File: src/rtl/regfile_wr_arbiter_pkg.sv
// Shared definitions for the register-file write-port arbiter.
// Holds the default regfile geometry, requester IDs and the two-way
// round-robin pick function used by the grant logic.
package regfile_wr_arbiter_pkg;

    localparam int unsigned RF_ADDR_W = 5;
    localparam int unsigned RF_DATA_W = 32;

    localparam logic REQ_ALU = 1'b0;
    localparam logic REQ_MUL = 1'b1;

    // Lone requester wins; on a tie the one that did not win last time wins.
    function automatic logic rr_pick(input logic v0, input logic v1, input logic last);
        logic pick;
        pick = REQ_ALU;
        if (v0 && v1) begin
            pick = ~last;
        end else if (v1) begin
            pick = REQ_MUL;
        end
        return pick;
    endfunction

endpackage

File: src/rtl/regfile_wr_arbiter_rr_arb2.sv
// Two-input round-robin grant logic with its own last-grant pointer.
// Ports:
//   clk, resetn         clock, synchronous active-low reset
//   slot_free           the write stage can take a new entry this cycle
//   valid0, valid1      requester valids
//   ready0_c, ready1_c  combinational accepts (at most one high)
module regfile_wr_arbiter_rr_arb2
    import regfile_wr_arbiter_pkg::*;
(
    input  logic clk,
    input  logic resetn,
    input  logic slot_free,
    input  logic valid0,
    input  logic valid1,
    output logic ready0_c,
    output logic ready1_c
);

    logic last_gnt_q;
    logic last_gnt_d;
    logic gnt_c;

    // Grant selection; readies are held low while reset is asserted.
    always_comb begin
        gnt_c      = rr_pick(valid0, valid1, last_gnt_q);
        ready0_c   = resetn & slot_free & valid0 & (gnt_c == REQ_ALU);
        ready1_c   = resetn & slot_free & valid1 & (gnt_c == REQ_MUL);
        last_gnt_d = last_gnt_q;
        if (ready0_c) begin
            last_gnt_d = REQ_ALU;
        end else if (ready1_c) begin
            last_gnt_d = REQ_MUL;
        end
    end

    // Pointer resets to REQ_MUL so requester 0 wins the first tie.
    always_ff @(posedge clk) begin
        if (!resetn) begin
            last_gnt_q <= REQ_MUL;
        end else begin
            last_gnt_q <= last_gnt_d;
        end
    end

endmodule

File: src/rtl/regfile_wr_arbiter.sv
// Shares the regfile write port between two writeback requesters through a
// one-entry registered write stage, with forwarding of the in-flight write.
// Ports:
//   clk, resetn                      clock, synchronous active-low reset
//   reqN_valid/addr/data, reqN_ready requester handshakes (N = 0, 1)
//   stall                            freezes the write stage
//   raddr1, raddr2                   regfile read addresses for forwarding
//   rf_wen/rf_waddr/rf_wdata         regfile write port
//   fwd1_hit, fwd2_hit, fwd_data     forwarding of the in-flight write
//   grant_id                         owner of the write-stage entry
module regfile_wr_arbiter
    import regfile_wr_arbiter_pkg::*;
#(
    parameter int unsigned DATA_W = RF_DATA_W,
    parameter int unsigned ADDR_W = RF_ADDR_W
) (
    input  logic              clk,
    input  logic              resetn,
    input  logic              req0_valid,
    input  logic [ADDR_W-1:0] req0_addr,
    input  logic [DATA_W-1:0] req0_data,
    output logic              req0_ready,
    input  logic              req1_valid,
    input  logic [ADDR_W-1:0] req1_addr,
    input  logic [DATA_W-1:0] req1_data,
    output logic              req1_ready,
    input  logic              stall,
    input  logic [ADDR_W-1:0] raddr1,
    input  logic [ADDR_W-1:0] raddr2,
    output logic              rf_wen,
    output logic [ADDR_W-1:0] rf_waddr,
    output logic [DATA_W-1:0] rf_wdata,
    output logic              fwd1_hit,
    output logic              fwd2_hit,
    output logic [DATA_W-1:0] fwd_data,
    output logic              grant_id
);

    logic              pend_valid_q, pend_valid_d;
    logic [ADDR_W-1:0] pend_addr_q,  pend_addr_d;
    logic [DATA_W-1:0] pend_data_q,  pend_data_d;
    logic              pend_id_q,    pend_id_d;
    logic              slot_free_c;
    logic              xfer_c;

    // Stage is empty or drains this cycle.
    assign slot_free_c = ~pend_valid_q | ~stall;

    regfile_wr_arbiter_rr_arb2 u_rr_arb2 (
        .clk       (clk),
        .resetn    (resetn),
        .slot_free (slot_free_c),
        .valid0    (req0_valid),
        .valid1    (req1_valid),
        .ready0_c  (req0_ready),
        .ready1_c  (req1_ready)
    );

    assign xfer_c = req0_ready | req1_ready;

    // Write-stage next state: load on transfer, drain when free, else hold.
    always_comb begin
        pend_valid_d = pend_valid_q;
        pend_addr_d  = pend_addr_q;
        pend_data_d  = pend_data_q;
        pend_id_d    = pend_id_q;
        if (xfer_c) begin
            pend_valid_d = 1'b1;
            pend_addr_d  = req0_ready ? req0_addr : req1_addr;
            pend_data_d  = req0_ready ? req0_data : req1_data;
            pend_id_d    = req0_ready ? REQ_ALU : REQ_MUL;
        end else if (slot_free_c) begin
            pend_valid_d = 1'b0;
        end
    end

    always_ff @(posedge clk) begin
        if (!resetn) begin
            pend_valid_q <= 1'b0;
            pend_addr_q  <= '0;
            pend_data_q  <= '0;
            pend_id_q    <= REQ_ALU;
        end else begin
            pend_valid_q <= pend_valid_d;
            pend_addr_q  <= pend_addr_d;
            pend_data_q  <= pend_data_d;
            pend_id_q    <= pend_id_d;
        end
    end

    // Writes to r0 are consumed but never reach the regfile.
    assign rf_wen   = pend_valid_q & ~stall & (pend_addr_q != ADDR_W'(0));
    assign rf_waddr = pend_addr_q;
    assign rf_wdata = pend_data_q;
    assign grant_id = pend_id_q;

    assign fwd1_hit = rf_wen & (rf_waddr == raddr1);
    assign fwd2_hit = rf_wen & (rf_waddr == raddr2);
    assign fwd_data = rf_wdata;

endmodule

File: config.mk
export PLATFORM = asap7
export DESIGN_NAME = regfile_wr_arbiter
export DESIGN_NICKNAME = d
export VERILOG_FILES = /design/src/rtl/regfile_wr_arbiter_pkg.sv /design/src/rtl/regfile_wr_arbiter_rr_arb2.sv /design/src/rtl/regfile_wr_arbiter.sv
export SDC_FILE = /design/constraint.sdc
export NUM_CORES = 1
export LEC_CHECK = 0
export BUFFER_PORTS_ARGS = -buffer_cell BUFx2_ASAP7_75t_R
export CAP_MARGIN = 20
export CORE_UTILIZATION = 40
export CORNER = TC
export CTS_BUF_LIST = BUFx4_ASAP7_75t_R BUFx8_ASAP7_75t_R
export CTS_CLUSTER_SIZE = 14
export DETAILED_ROUTE_END_ITERATION = 6
export PLACE_DENSITY = 0.91
export SLEW_MARGIN = 15
export SYNTH_ARGS = -nofsm -noshare
export SYNTH_HDL_FRONTEND = slang
export SYNTH_SLANG_ARGS = --single-unit
File: constraint.sdc
# times in ps, capacitances in fF
create_clock -name clk -period 220 [get_ports clk]
set_input_delay 11 -clock clk [delete_from_list [all_inputs] [get_ports clk]]
set_output_delay 11 -clock clk [all_outputs]
set_load 3 [all_outputs]
==> results.py, run 1 <==
metrics = {
    "cts": {
        "numCtsBuffers": 5,
        "clk_path_buf_depth": 2,
        "cts_sinks": 40,
        "insertion_delay_ps": 57,
        "path_clk_slew_ps": 28,
        "root_buffer": "BUFx4",
        "cts-htree-levels": 2,
        "cts_tree": "built",
    },
    "placed_design": {
        "dp.cells": 421,
        "dp_hpwl_um": 660,
        "place_congestion": 0.552,
        "numPortBuffers": 163,
    },
    "drt": {
        "drt_iter0_drc": 69,
        "drc": 0,
        "vias_per_cell": 6.02,
        "routed_wl_mm": 1.06,
        "drt_pass1_iterations": 4,
        "via_count": 3346,
        "ant_nets": 0,
        "wl_per_cell_um": 1.90,
    },
    "synth": {
        "synth_comb_area_leader": "compound AO/OA/AOI/OAI gates",
        "synth_fa_ha_area_frac": 0,
        "ys_top_cells_by_count": "BUFx2, INVx1, DFFHQNx1",
        "synth.distinct_cells": 25,
        "synthCells": 235,
        "yosys.area_share.simple": 0.0395,
        "synth-xor-area-share": 0.0544,
        "synth_ff_type": "DFFHQNx1",
        "postSynth.asyncResetShare": 0,
        "synth-compound-area-share": 0.296,
        "synth.area.top_cells": "DFFHQNx1, AO32x1, BUFx2",
        "seq_area_frac_synth": 0.395,
        "ys_warn_count": 1,
        "yosys.area.top_type": "DFFHQNx1",
        "syn_area_um2": 29.5,
        "synth_top_area_share": 0.395,
        "ys_seq_elements": 40,
        "synth.net_count": 324,
        "syn_area_per_cell_um2": 0.126,
    },
    "power_and_ir_drop": {
        "p_switching_uw": 213,
        "combPwrFrac": 0.407,
        "fin_total_pwr_uw": 662,
        "p_seq_frac": 0.385,
        "swShare": 0.322,
        "p_clk_frac": 0.208,
        "power_leakage_nw": 47.3,
        "intPower_uw": 449,
        "peakVddDrop_uv": 4320,
        "power_density_nw_per_um2": 13000,
    },
    "timing": {
        "skew_ps": 3.94,
        "period_needed_ps": 261,
        "finalSetupTns_ps": -322,
        "rsz0062_at_grt": "yes",
        "period_share": 1.18,
        "worst_pin_slew_ps": 55.6,
        "setup_viol": 34,
        "slew_headroom": 0.826,
        "hold_viol": 0,
        "max_freq_mhz": 3840,
        "slew_viol_final": 0,
        "setup_slack_ps": -40.6,
    },
    "setup_path": {
        "crit_path_start_kind": "flip-flop",
        "crit_type": "reg2out",
        "path_max_fanout": 3,
        "crit_arrival_ps": 250,
        "endpoint_kind": "primary output",
        "critPathRequiredTime_ps": 209,
    },
    "final_layout": {
        "final_nets": 582,
        "fin_util": 0.713,
        "fillers": 361,
        "diodes": 0,
        "instances_no_fill": 556,
        "drive_gt1_frac": 0.706,
        "syn2layout_area_growth_pct": 72.6,
    },
    "grt": {
        "grt_pass1_vias": 3368,
        "grt_max_degree": 29,
        "grt_pass1_wl_mm": 1.52,
        "grtUsageTotal": 0.107,
        "grt_overflow_total": 0,
    },
    "outcome": {
        "violations": "negative setup slack",
        "status": "complete, but fails checks",
    },
    "floorplanning": {
        "coreArea_um2": 71.4,
        "io_pins": 164,
        "dieWidth_um": 10.6,
        "die-height_um": 10.6,
        "rows": 31,
        "initial_core_util": 0.413,
        "die_area_um2": 112,
    },
    "worst_hold_path": {
        "hp-class": "in2reg",
    },
    "flow_run": {
        "maxCapViolCount": 0,
    },
}
[stage by stage]
stage	instance area (um^2)	setup slack, ps	hold slack [ps]
global placement	39.8	13.2	35.9
finish	50.9	-40.6	3.38
detailed placement	39.8	8.74	36.0
global route	50.9	-47.2	4.32
CTS	48.9	-36.0	-9.64
floorplan	29.5	7.33	14.4
[placed cells by master (no fill, tap or decap)]
master / Yosys / layout
AOI221x1: 1 / 1
NAND2x1: 1 / 1
OA21x2: 3 / 3
INVx1: 41 / 40
NOR3x1: 1 / 1
BUFx4: 0 / 5
BUFx6f: 3 / 11
AND3x1: 2 / 2
AND4x1: 2 / 2
AO32x1: 37 / 37
XOR2x2: 10 / 10
BUFx4f: 0 / 1
AND2x2: 1 / 1
INVx2: 1 / 2
BUFx2: 41 / 273
OR2x2: 1 / 1
OR4x1: 1 / 1
OR3x1: 1 / 1
AO221x2: 0 / 1
DFFHQNx1: 40 / 40
AO21x1: 17 / 17
OA211x2: 2 / 2
BUFx8: 0 / 1
BUFx3: 2 / 14
NOR2x1: 2 / 2
BUFx12f: 3 / 1
INVx4: 1 / 3
AO21x2: 20 / 20
[registers in the layout (all words and copies together) (netlist names)]
signal	cells
u_rr_arb2.last_gnt_q	1
grant_id	1
pend_valid_q	1
fwd_data	32
rf_waddr	5
[per-layer routing]
metal	track usage	wire length [um]	up-vias	part of all wire
M7	0	0	-	0
M6	0	0	0	0
M5	0.0468	78	2	0.074
M4	0.0522	134	93	0.13
M3	0.240	532	299	0.50
M2	0.178	308	1653	0.29
M1	-	-	1299	-
[worst max-delay path, stage by stage, from the launching register on]
cell      delay (ps)
DFFHQNx1          58
INVx1             18
OR4x1             39
OA211x2           36
AND4x1            20
BUFx3             21
[what timing repair did]
action / 4_1_cts / 5_1_grt
endpoints found under the setup margin: 5 / 38
hold buffers: 101 / 13
pin swaps: 6 / 3
setup buffers: 7 / 3
endpoints found under the hold margin: 39 / 13
cloned: 0 / 3
gates resized for setup: 10 / 17
[path summary, 6_finish.rpt]
check | depth (start not counted) | slack [ps] | from | end
worst min register to register | 2 | 75 | grant_id$_SDFFE_PN0P_ | grant_id$_SDFFE_PN0P_
worst max register to register | 6 | -11 | pend_valid_q$_SDFFE_PN0P_ | fwd_data[30]$_SDFFE_PN0P_
worst min-delay path | 4 | 3 | req0_data[1] | fwd_data[1]$_SDFFE_PN0P_
worst max-delay path | 5 | -41 | rf_waddr[1]$_SDFFE_PN0P_ | fwd2_hit
[layout make-up]
class	instances	area [um^2]	area share
Inverter	43	1.95	0.0384
Multi-Input combinational cell	103	11.5	0.226
Sequential cell	40	11.7	0.229
Tap cell	62	1.81	0.0355
Clock inverter	2	0.175	0.00344
Clock buffer	6	0.685	0.0135
Timing Repair Buffer	300	23.1	0.454
[power groups by stage]
stage | registers (mW) | logic (mW) | clock network (mW)
2_1_floorplan | 0.264 | 0.155 | 0
3_3_place_gp | 0.264 | 0.212 | 0
3_5_place_dp | 0.264 | 0.215 | 0
4_1_cts | 0.254 | 0.253 | 0.139
5_1_grt | 0.256 | 0.278 | 0.143
6_report | 0.255 | 0.269 | 0.138
[logic make-up (layout without fill, tap and decap cells)]
logic type | after synthesis | count (layout)
buf+inv | 92 | 351
compound gates | 81 | 81
simple gates | 12 | 12
flops | 40 | 40
xor+xnor | 10 | 10
No activity file was read; power rests on OpenSTA's default activity.
==> run 2: changes to the inputs <==
Settings changed: SKIP_LAST_GASP from default to 1.
==> run 2 against run 1 <==
Against the previous run: the run still ends with negative setup slack unresolved; via count increased by 1.2%; sequential power about the same; register-to-register slack worse by 4 ps; die area unchanged; critical path type unchanged; critical endpoint unchanged.
==> results.py, run 2 (same netlist as run 1, synthesis figures left out) <==
metrics = {
    "timing": {
        "slew_viol_final": 0,
        "hold_viol": 0,
        "whs_ps": 5.21,
        "max_freq_mhz": 3840,
        "period_share": 1.18,
        "setup_slack_ps": -40.4,
        "skew_ps": 3.56,
        "slew_headroom": 0.817,
        "setup_viol": 39,
        "worst_pin_slew_ps": 58.5,
        "period_needed_ps": 260,
        "rsz0062_at_grt": "yes",
    },
    "cts": {
        "cts-htree-levels": 2,
        "cts_tree": "built",
        "clk_path_buf_depth": 2,
        "insertion_delay_ps": 56,
        "cts_sinks": 40,
        "path_clk_slew_ps": 27,
        "numCtsBuffers": 5,
        "root_buffer": "BUFx4",
    },
    "grt": {
        "grt_max_degree": 29,
        "grt_overflow_total": 0,
        "grtUsageTotal": 0.107,
        "grt_pass1_wl_mm": 1.52,
        "grt_pass1_vias": 3349,
    },
    "placed_design": {
        "numPortBuffers": 163,
        "placed_area_um2": 39.8,
        "dp_hpwl_um": 660,
        "dp.cells": 421,
        "place_congestion": 0.552,
        "dpl_worst_slack_ps": 8.74,
    },
    "setup_path": {
        "crit_type": "reg2out",
        "r2r_end": "fwd_data[30]$_SDFFE_PN0P_",
        "worst-r2r-cell-count": 6,
        "crit_path_start_kind": "flip-flop",
        "crit_arrival_ps": 249,
        "critPathRequiredTime_ps": 209,
        "r2r_start": "pend_valid_q$_SDFFE_PN0P_",
        "endpoint_kind": "primary output",
        "rrSetupSlack_ps": -14,
        "path_max_fanout": 3,
    },
    "power_and_ir_drop": {
        "power_leakage_nw": 47.4,
        "fin_total_pwr_uw": 661,
        "peakVddDrop_uv": 4060,
        "power_density_nw_per_um2": 13000,
    },
    "drt": {
        "routed_wl_mm": 1.04,
        "drc": 0,
        "via_count": 3386,
        "drt_pass1_iterations": 4,
        "wl_per_cell_um": 1.87,
        "drt_iter0_drc": 67,
        "ant_nets": 0,
        "vias_per_cell": 6.08,
    },
    "worst_hold_path": {
        "worstHoldPathCells": 4,
        "hp-class": "in2reg",
        "whs_endpoint": "fwd_data[1]$_SDFFE_PN0P_",
        "hold_path_startpoint": "req0_data[1]",
    },
    "outcome": {
        "violations": "negative setup slack",
        "status": "complete, but fails checks",
    },
    "floorplanning": {
        "dieWidth_um": 10.6,
        "die-height_um": 10.6,
        "initial_core_util": 0.413,
        "rows": 31,
        "die_area_um2": 112,
        "io_pins": 164,
        "coreArea_um2": 71.4,
    },
    "final_layout": {
        "drive_gt1_frac": 0.705,
        "final_nets": 583,
        "final_common_cell": "BUFx2",
        "diodes": 0,
        "final_cell_mix": "BUFx2, INVx1, DFFHQNx1",
        "instances_no_fill": 557,
        "syn2layout_area_growth_pct": 72.7,
        "largest_reg_flops": 32,
        "finish.instance_area_um2": 50.9,
    },
    "flow_run": {
        "maxCapViolCount": 0,
    },
}
## run 2: cell types whose count changed in the layout (fill, tap and decap cells not counted)
cell	previous run	this run
BUFx3	14	16
AO221x1	0	1
BUFx6f	11	10
AO221x2	1	0
## run 2: routing by layer
| metal | vias up | wire, um | GRT usage |
|---|---|---|---|
| M7 | - | 0 | 0 |
| M6 | 0 | 0 | 0 |
| M5 | 0 | 76 | 0.0476 |
| M4 | 91 | 131 | 0.0522 |
| M3 | 286 | 529 | 0.242 |
| M2 | 1708 | 303 | 0.178 |
| M1 | 1301 | - | - |
## run 2: through the flow
stage | util | TNS (ps)
floorplan | - | 0
global placement | 0.558 | 0
detailed placement | 0.558 | 0
CTS | 0.684 | -138
global route | 0.713 | -716
finish | 0.713 | -450
## run 2: critical path, stage by stage, from the launching register on
cell	delay, ps
DFFHQNx1	59
INVx1	17
OR4x1	39
OA211x2	36
AND4x1	20
BUFx3	21
## run 2: how the worst max path moves through the flow
stage,from,depth (start not counted),slack [ps],end
2_1_floorplan,rf_waddr[2]$_SDFFE_PN0P_,5,7,fwd1_hit
3_3_place_gp,pend_valid_q$_SDFFE_PN0P_,5,13,fwd_data[0]$_SDFFE_PN0P_
3_5_place_dp,pend_valid_q$_SDFFE_PN0P_,5,9,rf_waddr[4]$_SDFFE_PN0P_
4_1_cts,rf_waddr[2]$_SDFFE_PN0P_,5,-36,fwd1_hit
5_1_grt,rf_waddr[1]$_SDFFE_PN0P_,5,-48,fwd2_hit
6_report,rf_waddr[1]$_SDFFE_PN0P_,5,-40,fwd2_hit
## run 2: final cells by class
cell class | instances | area (um^2)
timing repair buffer | 301 | 23.1
fill | 360 | 20.5
sequential | 40 | 11.7
multi-input combinational | 103 | 11.5
inverter | 43 | 1.95
tap | 62 | 1.81
clock buffer | 6 | 0.685
clock inverter | 2 | 0.175
## run 2: where the power goes
part,internal [mW],switching (mW)
Sequential,0.246,0.00907
Combinational,0.142,0.126
Clock,0.0608,0.0768
Total,0.449,0.212
## run 2: what timing repair did
action	4_1_cts	5_1_grt
setup buffers	7	4
gates cloned	0	3
pin swaps	6	2
hold endpoints to repair	39	13
endpoints found under the setup margin	5	38
gates resized for setup	7	18
hold buffers	101	13
==> run 3: changes to the inputs <==
Settings changed: BUFFER_PORTS_ARGS -buffer_cell BUFx2_ASAP7_75t_R to default, DONT_BUFFER_PORTS from default to 1, PLACE_DENSITY 0.91 to 0.7.
==> run 3 against run 2 <==
Against the previous run: the flow still finishes with violations (negative setup slack); count of clock-buffer cells in the layout did not move; non-clock buffer count shrank 62; register-to-register slack improved by 9 ps; combinational power decreased by 12%; sequential share of layout area grew 2.1 points; clock power fell by 10%; sequential cell count did not move; largest cell class unchanged.
==> results.py, run 3 (same netlist as run 1, synthesis figures left out) <==
metrics = {
    "cts": {
        "numCtsBuffers": 5,
        "insertion_delay_ps": 55,
        "root_buffer": "BUFx4",
        "clk_path_buf_depth": 2,
        "cts-htree-levels": 2,
        "cts_sinks": 40,
        "path_clk_slew_ps": 24,
        "cts_tree": "built",
    },
    "setup_path": {
        "worst-r2r-cell-count": 7,
        "endpoint_kind": "primary output",
        "startpoint": "pend_valid_q$_SDFFE_PN0P_",
        "critPathRequiredTime_ps": 209,
        "r2r_start": "pend_valid_q$_SDFFE_PN0P_",
        "crit_arrival_ps": 236,
        "crit_path_start_kind": "flip-flop",
        "rrSetupSlack_ps": -5,
        "crit_type": "reg2out",
        "path_max_fanout": 2,
        "cp-endpoint": "req1_ready",
        "r2r_end": "fwd_data[20]$_SDFFE_PN0P_",
    },
    "drt": {
        "drt_pass1_iterations": 4,
        "ant_nets": 0,
        "drt_iter0_drc": 79,
        "wl_per_cell_um": 1.97,
        "vias_per_cell": 6.21,
        "drc": 0,
        "routed_wl_um": 973,
        "via_count": 3072,
    },
    "power_and_ir_drop": {
        "swShare": 0.317,
        "p_clk_frac": 0.201,
        "peakVddDrop_uv": 3590,
        "power_leakage_nw": 43.1,
        "p_switching_uw": 196,
        "p_seq_frac": 0.414,
        "combPwrFrac": 0.385,
        "intPower_uw": 421,
        "power_density_nw_per_um2": 13200,
    },
    "timing": {
        "period_needed_ps": 247,
        "slew_viol_final": 0,
        "worst_pin_slew_ps": 125,
        "slew_headroom": 0.609,
        "skew_ps": 2.59,
        "finalSetupTns_ps": -208,
        "hold_viol": 0,
        "setup_viol": 42,
        "whs_ps": 6.25,
        "rsz0062_at_grt": "yes",
        "setup_slack_ps": -26.8,
        "max_freq_mhz": 4050,
        "period_share": 1.12,
    },
    "final_layout": {
        "final_nets": 521,
        "regArea_um2": 11.7,
        "fin_util": 0.654,
        "multiInputGateArea_um2": 11.5,
        "drive_gt1_frac": 0.670,
        "syn2layout_area_growth_pct": 58.3,
        "final_cell_mix": "BUFx2, INVx1, DFFHQNx1",
        "largest_reg_flops": 32,
        "diodes": 0,
        "fillers": 330,
        "finish.instance_area_um2": 46.7,
        "final_common_cell": "BUFx2",
    },
    "outcome": {
        "status": "complete, but fails checks",
        "violations": "negative setup slack",
    },
    "placed_design": {
        "placed_area_um2": 29.9,
        "dp_hpwl_um": 497,
        "numPortBuffers": 0,
        "place_congestion": 0.556,
    },
    "grt": {
        "grt_pass1_wl_mm": 1.23,
        "grtUsageTotal": 0.0870,
        "grt_overflow_total": 0,
        "grt_pass1_vias": 2609,
        "grt_max_degree": 39,
    },
    "floorplanning": {
        "die-height_um": 10.6,
        "initial_core_util": 0.413,
        "coreArea_um2": 71.4,
        "rows": 31,
        "dieWidth_um": 10.6,
        "die_area_um2": 112,
        "io_pins": 164,
    },
    "worst_hold_path": {
        "hp-class": "in2reg",
    },
    "flow_run": {
        "maxCapViolCount": 0,
    },
}
run 3: cell count changes in the layout (fill, tap and decap cells not counted):
cell and delta:
AO221x1 -1, BUFx6f +1, INVx3 +2, BUFx2 -82, INVx4 -2, BUFx3 +19
BUFx4 +1, AND4x1 -2, AO221x2 +1, AND4x2 +2, BUFx8 -1
run 3: layout make-up:
cell class                 instances  share of cell area
timing repair buffer             239               0.406
sequential                        40               0.250
multi-input combinational        103               0.247
inverter                          43              0.0421
tap                               62              0.0387
clock buffer                       6              0.0131
clock inverter                     2             0.00281
run 3: per-stage QoR:
step / setup WS, ps / instances / power (mW)
2_1_floorplan: 7.33 / 235 / 0.418
3_3_place_gp: 15.3 / 280 / 0.420
3_5_place_dp: 13.7 / 280 / 0.421
4_1_cts: -27.3 / 401 / 0.581
5_1_grt: -33.1 / 495 / 0.635
6_report: -26.8 / 495 / 0.616
run 3: worst min path at each step:
stage / from / endpoint / slack, ps / depth (start not counted)
final: req0_data[11] / fwd_data[11]$_SDFFE_PN0P_ / 6 / 4
after global routing: req0_data[9] / fwd_data[9]$_SDFFE_PN0P_ / 5 / 4
after CTS: req1_data[10] / fwd_data[10]$_SDFFE_PN0P_ / -26 / 2
after detailed placement: req1_data[13] / fwd_data[13]$_SDFFE_PN0P_ / 19 / 1
after global placement: resetn / pend_valid_q$_SDFFE_PN0P_ / 19 / 2
after floorplan: resetn / pend_valid_q$_SDFFE_PN0P_ / 14 / 2
run 3: power by group through the flow:
| stage | logic (mW) | registers (mW) | clock network (mW) |
|---|---|---|---|
| floorplan | 0.155 | 0.264 | 0 |
| global placement | 0.156 | 0.264 | 0 |
| detailed placement | 0.157 | 0.264 | 0 |
| CTS | 0.200 | 0.255 | 0.127 |
| global route | 0.246 | 0.256 | 0.133 |
| finish | 0.237 | 0.255 | 0.124 |
run 3: layer usage:
metal | part of all wire | wire length, um | global-route usage
M7 | 0 | 0 | 0
M3 | 0.47 | 457 | 0.168
M6 | 0 | 0 | 0
M2 | 0.30 | 294 | 0.168
M4 | 0.16 | 158 | 0.0581
M5 | 0.064 | 62 | 0.0328
run 3: worst max-delay path, stage by stage, from the launching register on:
cell and delay, ps:
DFFHQNx1 56, BUFx3 23, OA21x2 24, OA211x2 39
BUFx6f 20, BUFx6f 17
run 3: what timing repair did:
action,CTS,global route
resized for setup,7,19
cloned,2,4
endpoints found under the setup margin,5,44
setup buffers,10,2
hold endpoints to repair,40,37
hold buffers,101,89
pin swaps,5,5
